**config.mk**
```make
export PLATFORM = ihp-sg13g2
export DESIGN_NAME = apb_xfer_ctrl
export DESIGN_NICKNAME = d
export VERILOG_FILES = /design/src/rtl/apb_xfer_ctrl_pkg.sv /design/src/rtl/apb_wait_timer.sv /design/src/rtl/apb_xfer_ctrl.sv
export SDC_FILE = /design/constraint.sdc
export NUM_CORES = 1
export LEC_CHECK = 0
export BUFFER_PORTS_ARGS = -buffer_cell sg13g2_buf_2
export CORE_UTILIZATION = 48
export DETAILED_ROUTE_END_ITERATION = 16
export PLACE_DENSITY = 0.87
export REMOVE_ABC_BUFFERS = 1
export SYNTH_ARGS = -nofsm -noshare
export SYNTH_HDL_FRONTEND = slang
export SYNTH_SLANG_ARGS = --single-unit
```
**constraint.sdc**
```tcl
create_clock -name hclk -period 1.4 [get_ports hclk]
set_input_delay 0.07 -clock hclk [delete_from_list [all_inputs] [get_ports hclk]]
set_output_delay 0.07 -clock hclk [all_outputs]
set_load 0.01 [all_outputs]
```
**src/rtl/apb_xfer_ctrl_pkg.sv**
```systemverilog
// Shared bridge widths, APB sequencer state encoding and timer sizing helper.
package apb_xfer_ctrl_pkg;

  localparam int unsigned PADDR_WIDTH    = 32;
  localparam int unsigned APB_DATA_WIDTH = 32;

  typedef enum logic [1:0] {
    StIdle   = 2'd0,
    StSetup  = 2'd1,
    StAccess = 2'd2,
    StDone   = 2'd3
  } apb_state_e;

  // A zero timeout disables the timer but still needs a 1-bit counter.
  function automatic int unsigned tmr_width(input int unsigned timeout);
    return (timeout == 0) ? 1 : $clog2(timeout + 1);
  endfunction

endpackage

```
**src/rtl/apb_wait_timer.sv**
```systemverilog
// Counts ACCESS wait cycles and flags the cycle in which the TIMEOUT-th wait occurs.
module apb_wait_timer
  import apb_xfer_ctrl_pkg::*;
#(
  parameter int unsigned TIMEOUT = 16
) (
  input  logic clk_i,
  input  logic rst_ni,
  input  logic clear_i,
  input  logic en_i,
  output logic expired_o
);

  localparam int unsigned CntW = tmr_width(TIMEOUT);

  logic [CntW-1:0] cnt_q, cnt_d;

  // The current wait cycle is included, so expiry fires when TIMEOUT-1 waits are already counted.
  always_comb begin
    expired_o = (TIMEOUT != 0) && en_i && (cnt_q == CntW'(TIMEOUT - 1));
  end

  always_comb begin
    cnt_d = cnt_q;
    if (clear_i) begin
      cnt_d = '0;
    end else if (en_i && !expired_o) begin
      cnt_d = cnt_q + 1'b1;
    end
  end

  always_ff @(posedge clk_i) begin
    if (!rst_ni) begin
      cnt_q <= '0;
    end else begin
      cnt_q <= cnt_d;
    end
  end

endmodule

```
**src/rtl/apb_xfer_ctrl.sv**
```systemverilog
// APB-side transfer sequencer of the AHB2APB bridge: SETUP/ACCESS phasing, slave select,
// wait-state timeout and completion status back to the AHB interface.
module apb_xfer_ctrl
  import apb_xfer_ctrl_pkg::*;
#(
  parameter int unsigned NUM_SLV = 4,
  parameter int unsigned SEL_W   = 2,
  parameter int unsigned SEL_LSB = 12,
  parameter int unsigned TIMEOUT = 16
) (
  input  logic                              hclk,
  input  logic                              hreset_n,
  input  logic                              req_valid,
  output logic                              req_ready,
  input  logic                              req_write,
  input  logic [PADDR_WIDTH-1:0]            req_addr,
  input  logic [APB_DATA_WIDTH-1:0]         req_wdata,
  output logic [NUM_SLV-1:0]                psel,
  output logic                              penable,
  output logic [PADDR_WIDTH-1:0]            paddr,
  output logic                              pwrite,
  output logic [APB_DATA_WIDTH-1:0]         pwdata,
  input  logic [NUM_SLV*APB_DATA_WIDTH-1:0] prdata_x,
  input  logic [NUM_SLV-1:0]                pready_x,
  input  logic [NUM_SLV-1:0]                pslverr_x,
  output logic                              done_valid,
  output logic                              done_err,
  output logic                              done_tmo,
  output logic [APB_DATA_WIDTH-1:0]         done_rdata
);

  apb_state_e                state_q, state_d;
  logic [SEL_W-1:0]          idx_q, idx_d;
  logic [PADDR_WIDTH-1:0]    paddr_q, paddr_d;
  logic [APB_DATA_WIDTH-1:0] pwdata_q, pwdata_d;
  logic                      pwrite_q, pwrite_d;
  logic                      err_q, err_d;
  logic                      tmo_q, tmo_d;
  logic [APB_DATA_WIDTH-1:0] rdata_q, rdata_d;

  logic [SEL_W-1:0]          req_idx;
  logic                      req_hit;
  int unsigned               sel_base;
  logic                      sel_ready;
  logic                      sel_err;
  logic [APB_DATA_WIDTH-1:0] sel_rdata;
  logic                      tmr_expired;

  assign req_idx   = req_addr[SEL_LSB +: SEL_W];
  assign req_hit   = 32'(req_idx) < NUM_SLV;
  assign sel_base  = 32'(idx_q) * APB_DATA_WIDTH;
  assign sel_ready = pready_x[idx_q];
  assign sel_err   = pslverr_x[idx_q];
  assign sel_rdata = prdata_x[sel_base +: APB_DATA_WIDTH];

  apb_wait_timer #(
    .TIMEOUT (TIMEOUT)
  ) u_wait_timer (
    .clk_i     (hclk),
    .rst_ni    (hreset_n),
    .clear_i   (state_q != StAccess),
    .en_i      ((state_q == StAccess) && !sel_ready),
    .expired_o (tmr_expired)
  );

  always_ff @(posedge hclk) begin
    if (!hreset_n) begin
      state_q  <= StIdle;
      idx_q    <= '0;
      paddr_q  <= '0;
      pwdata_q <= '0;
      pwrite_q <= 1'b0;
      err_q    <= 1'b0;
      tmo_q    <= 1'b0;
      rdata_q  <= '0;
    end else begin
      state_q  <= state_d;
      idx_q    <= idx_d;
      paddr_q  <= paddr_d;
      pwdata_q <= pwdata_d;
      pwrite_q <= pwrite_d;
      err_q    <= err_d;
      tmo_q    <= tmo_d;
      rdata_q  <= rdata_d;
    end
  end

  always_comb begin
    state_d  = state_q;
    idx_d    = idx_q;
    paddr_d  = paddr_q;
    pwdata_d = pwdata_q;
    pwrite_d = pwrite_q;
    err_d    = err_q;
    tmo_d    = tmo_q;
    rdata_d  = rdata_q;
    unique case (state_q)
      StIdle: begin
        if (req_valid) begin
          idx_d    = req_idx;
          paddr_d  = req_addr;
          pwdata_d = req_wdata;
          pwrite_d = req_write;
          err_d    = !req_hit;
          tmo_d    = 1'b0;
          rdata_d  = '0;
          state_d  = req_hit ? StSetup : StDone;
        end
      end
      StSetup: state_d = StAccess;
      StAccess: begin
        // pready wins over a timeout landing in the same cycle.
        if (sel_ready) begin
          err_d   = sel_err;
          rdata_d = (!pwrite_q && !sel_err) ? sel_rdata : '0;
          state_d = StDone;
        end else if (tmr_expired) begin
          err_d   = 1'b1;
          tmo_d   = 1'b1;
          state_d = StDone;
        end
      end
      StDone:  state_d = StIdle;
      default: state_d = StIdle;
    endcase
  end

  always_comb begin
    req_ready  = 1'b0;
    psel       = '0;
    penable    = 1'b0;
    done_valid = 1'b0;
    done_err   = 1'b0;
    done_tmo   = 1'b0;
    done_rdata = '0;
    unique case (state_q)
      StIdle:  req_ready = 1'b1;
      StSetup: psel[idx_q] = 1'b1;
      StAccess: begin
        psel[idx_q] = 1'b1;
        penable     = 1'b1;
      end
      StDone: begin
        done_valid = 1'b1;
        done_err   = err_q;
        done_tmo   = tmo_q;
        done_rdata = rdata_q;
      end
      default: req_ready = 1'b0;
    endcase
  end

  assign paddr  = paddr_q;
  assign pwrite = pwrite_q;
  assign pwdata = pwdata_q;

endmodule

```
# Word level (Yosys, flattened, before mapping)
# Cells that the tools add are included.
dict set report totals {
  reg_bits 108
  inputBits 204
  elab_cells 69
  output_inout_bits 106
}
dict set report classes {
  n_reduce_logical 18
  n_addsub 1
  eq_ne 10
  n_mux 27
  n_shift 1
  bitwise 1
  n_lt_le_gt_ge 2
}
# op count
set ops {}
lappend ops {{two-way mux 32 bit} 4}
lappend ops {{indexed part select 128 x 8 -> 32 bit} 1}
lappend ops {{one-hot mux 32 bit (2 select lines)} 1}
lappend ops {{two-way mux 1 bit} 12}
lappend ops {{!= test 2 bit, second input constant} 4}
lappend ops {{one-hot mux 2 bit (4 select lines)} 1}
lappend ops {{two-way mux 2 bit} 3}
lappend ops {{AND reduction 3 bit} 2}
lappend ops {{adder 5 x 1 -> 5 bit, second input constant} 1}
lappend ops {{equality test 5 x 4 -> 1 bit, second input constant} 1}
lappend ops {{logical AND 1 bit} 5}
lappend ops {{binary-select mux 1 bit (select 2 bit)} 2}
lappend ops {{equality test 2 bit, second input constant} 2}
lappend ops {{zero test 1 bit} 4}
lappend ops {{two-way mux 4 bit} 1}
lappend ops {{one-hot mux 1 bit (2 select lines)} 2}
lappend ops {{AND reduction 2 bit} 2}
lappend ops {{AND reduction 4 bit} 1}
lappend ops {{OR reduction 2 bit} 2}
lappend ops {{< comparator 2 x 3 -> 1 bit, second input constant} 1}
lappend ops {{!= test 3 x 2 -> 1 bit, second input constant} 1}
lappend ops {{demux 1 bit (select 2 bit)} 1}
lappend ops {{equality test 2 x 1 -> 1 bit, second input constant} 1}
lappend ops {{>= comparator 2 x 1 -> 1 bit, second input constant} 1}
lappend ops {{4 further kinds} 4}

# Depth between registers and ports, before layout
dict set report depth {
  ltp_word 8
  mapped_depth 8
  depth_no_buf 5
}

# Cells and area by module
# From an unflattened synthesis, not the netlist that was laid out.
dict set report hier_totals {
  hier_cells 571
  hier_area_um2 10369.2
}
# mod instances seq_area_each_um2 area_each_um2 cells_per_inst
set by_module_without_submodules {}
lappend by_module_without_submodules {apb_xfer_ctrl 1 4947.9 9910.2 543}
lappend by_module_without_submodules {apb_wait_timer 1 244.9 459.0 28}

# Least setup slack after synthesis
# OpenSTA, ideal clock, no wires.
dict set report synth_path {
  kind {register to register}
  start {register idx_q[0]}
  end {register rdata_q[30]}
  t_arrival_ns 1.018
  stages_incl_launch_ff 8
  required_ns 1.273
  synth_period_minus_slack_ns 1.145
  path_slack_ns 0.255
  path_cell_list {dfrbpq_1 > mux4_1 > buf_4 > a221oi_1 > buf_8 > buf_16 > nand2_2 > o21ai_1}
}
dict set report synth_between {
  elab_chain_len 7
  elab_cells_between_ends 12
}
# element line
set synth_lines {}
lappend synth_lines {{start, declared} apb_xfer_ctrl.sv:33} ;# logic [SEL_W-1:0] idx_q, idx_d;
lappend synth_lines {{start signal, assigned} apb_xfer_ctrl.sv:78} ;# idx_q <= idx_d;
lappend synth_lines {{branches (longest 7 deep; another with indexed part select 128 x 8 -> 32 bit)} -}
lappend synth_lines {{end signal, assigned} apb_xfer_ctrl.sv:84} ;# rdata_q <= rdata_d;
lappend synth_lines {{end, declared} apb_xfer_ctrl.sv:39} ;# logic [APB_DATA_WIDTH-1:0] rdata_q, rdata_d;
# Several ways; the timed one is not identified. The select of a mux whose other input is x is not followed.
# A chain may end at the register's enable or synchronous reset.

# Worst setup path in the final report
dict set report layout_path {
  start {register state_q[0]}
  end {register paddr_q[17], in the netlist paddr[17]}
}
dict set report layout_between {
  elab_chain_len 2
}
# element line
set layout_lines {}
lappend layout_lines {{start, declared} apb_xfer_ctrl.sv:32} ;# apb_state_e state_q, state_d;
lappend layout_lines {{start signal, assigned} apb_xfer_ctrl.sv:68} ;# state_q <= StIdle;
lappend layout_lines {{start signal, assigned} apb_xfer_ctrl.sv:77} ;# state_q <= state_d;
lappend layout_lines {{zero test 2 bit} apb_xfer_ctrl.sv:97} ;# unique case (state_q)
lappend layout_lines {{AND reduction 2 bit (no source line)} -}
lappend layout_lines {{end signal, assigned} apb_xfer_ctrl.sv:79} ;# paddr_q <= paddr_d;
lappend layout_lines {{end, declared} apb_xfer_ctrl.sv:34} ;# logic [PADDR_WIDTH-1:0] paddr_q, paddr_d;
# Every way passes these cells.

==> metrics.txt <==
DRC violations left 0; # diodes 0; largest area contributor in the netlist dfrbpq_1; Worst-Margin Slew 0.272 ns; Root Buffer Master buf_8; fillcell total between 800 and 900; die width 182 microns; vias 6,096; CP arrival 1.45 ns; top cells by area, synth dfrbpq_1, mux4_1, a21oi_1, nand3_1, nand2_1; pins over their fanout limit 1; critical path peak fanout 8; Power Dens Cells 529 mW/mm^2; Hold WS 0.00353 ns; status finished with violations; n_taps 0; max-cap viol count 0; Seq cells post-synth 106; Initial Util 49.2%; 1st-pass router iterations 5; H-tree depth 4; initial antenna violation count 0; post-route minimum period 1.30 ns; Final period util 93.0%; CTS tree done; drt total wl 33.3 mm; post-synth top area share 50.2%; Clock Path Buffers 2; GRT Overall Usage 13.3%; vias per cell 5.56; antenna-violating nets left 0; core box area 0.0210 sq mm; Avg Inst Size Synth 18.2 sq um; pre-CTS setup slack roughly 0.10 ns; WL/cell 30.4 microns; crit end category register; Leakage 469 nW; synth-to-layout area growth 53.2%; num rows 38; Distinct cells, synth 31; Ports between 300 and 400; critical path type reg -> reg; largest net degree at the start of global routing 17; CTS sink count around 110; Fin. Hold Viols 0; RSZ-0062 raised after global routing no; worst path required time 1.55 ns; clock latency on the worst-skew pair a little under 0.3 ns; mapped cell area 0.0103 sq mm; critical path startpoint category register; die height 182 microns; Final WS setup ~0.098 ns; Num CTS Buffers 17; GRT overflow 0; first-pass GRT wire length 49.0 mm; clock skew 0.00280 ns; Min-Delay Path Class in -> reg; Setup Viol. Count Final 0; nets@finish 1,296; failing checks max-fanout violations; die area 0.0331 sq mm; initial DRC count 430; Post-Syn Instances approximately 570; max-slew headroom at the worst pin 89.2%; Peak Freq 768 MHz; DP HPWL 24.5 mm; worst IR drop on VDD approximately 13,000 uV; IO Port Bufs around 310; clock-pin slew on the worst setup and hold paths approximately 0.03 ns; sequential-to-total area share from yosys stat 50.2%; vias in the first global route 6,342; YS warnings 1; routability cong. a little over 0.6; share of cells above drive strength 1 35.2%; Slew Limit Fails 0
-- what timing repair did --
action                                  4_1_cts  5_1_grt
gates resized for setup                       1        3
pin swaps                                     0        1
hold buffers                                 65        0
setup buffers                                 0        1
endpoints found under the setup margin        1       17
endpoints found under the hold margin        66        0
-- power by group --
part,switching (W),internal (W),total (W)
Clock,0.000897,0.00172,0.00262
Combinational,0.000664,0.000685,0.00135
Sequential,0.0000814,0.00433,0.00441
Total,0.00164,0.00674,0.00838
-- worst max-delay path: stages (launching register included) --
cell and delay, ns:
dfrbpq_1 0.23, nor2_2 0.14, buf_2 0.16, buf_1 0.20
buf_1 0.18, nand3_1 0.13, a21oi_1 0.12
-- cell type report --
cell class	instances	area, sq um	share of cell area (%)
Clock buffer	17	749	4.73
Clock inverter	6	32.7	0.206
Inverter	39	212	1.34
Multi-Input combinational cell	371	4320	27.3
Sequential cell	106	5200	32.8
Tie cell	106	769	4.85
Timing Repair Buffer	451	4570	28.8
-- path summary, 6_finish.rpt --
check / end / cells after the start / slack [ns] / from
hold / removal: idx_q[0] / 3 / 0.004 / req_addr[12]
setup reg to reg: paddr[17] / 6 / 0.1 / state_q[0]
setup / recovery: paddr[17] / 6 / 0.1 / state_q[0]
hold reg to reg: rdata_q[30] / 2 / 0.28 / rdata_q[30]
-- synthesized netlist by cell type, drive strengths merged --
| cell | n |
|---|---|
| mux2 | 1 |
| nor2b | 2 |
| or3 | 1 |
| or4 | 1 |
| nand3 | 67 |
| nand3b | 1 |
| a221oi | 1 |
| dfrbpq | 106 |
| o21ai | 35 |
| xnor2 | 1 |
| tiehi | 1 |
| a21o | 1 |
| mux4 | 34 |
| nand2b | 2 |
| inv | 39 |
| a22oi | 1 |
| nand2 | 100 |
| buf | 52 |
| and4 | 1 |
| and2 | 37 |
| a21oi | 69 |
| nor2 | 10 |
| nor4 | 2 |
| nor3 | 4 |
-- through the flow --
step / area, sq um / cells / util (%) / total power [W] / setup TNS [ns]
floorplan: 10500 / 622 / - / 0.00502 / -148.93
global placement: 14000 / 1005 / 66.5 / 0.00557 / 0
detailed placement: 14000 / 1007 / 66.5 / 0.00560 / 0
CTS: 15800 / 1095 / 75.3 / 0.00833 / 0
global route: 15900 / 1096 / 75.4 / 0.00862 / 0
finish: 15900 / 1096 / 75.4 / 0.00838 / 0
-- sequential cells by signal, summed over array words and instances (netlist names) --
register / cells
rdata_q: 32
idx_q: 1
state_q: 2
u_wait_timer.cnt_q: 5
tmo_q: 1
paddr: 31
pwrite: 1
err_q: 1
pwdata: 32
-- kinds of logic after synthesis --
logic type | count (synthesis) | share of synthesized area [%]
AND/OR/NAND/NOR | 228 | 19.4
AO/OA/AOI/OAI | 107 | 9.49
flip-flops | 106 | 50.2
buffers and inverters | 91 | 8.00
multiplexers | 35 | 12.7
XOR/XNOR | 1 | 0.140
other | 1 | 0.0701
-- cell usage in the layout (no fill, tap or decap), drive strengths merged --
cell type / netlist / routed
a221oi: 1 / 1
nand2b: 2 / 2
nand3: 67 / 67
tiehi: 1 / 106
and2: 37 / 37
mux2: 1 / 1
nor3: 4 / 4
dlygate4sd3: 0 / 65
a21oi: 69 / 69
o21ai: 35 / 35
nor2: 10 / 10
a22oi: 1 / 1
or3: 1 / 1
or4: 1 / 1
dfrbpq: 106 / 106
a21o: 1 / 1
buf: 52 / 403
inv: 39 / 45
nor4: 2 / 2
nor2b: 2 / 2
xnor2: 1 / 1
and4: 1 / 1
mux4: 34 / 34
nand2: 100 / 100
nand3b: 1 / 1
-- routing by layer --
metal	share of wire (%)	routed length, microns	global-route usage, %	up-vias
Metal1	-	-	-	3006
Metal2	48	15900	31.6	2819
Metal3	48	15900	21.9	264
Metal4	4.7	1560	0.584	7
Metal5	0.072	24	0	-
Power figures use the tool's default switching activity.
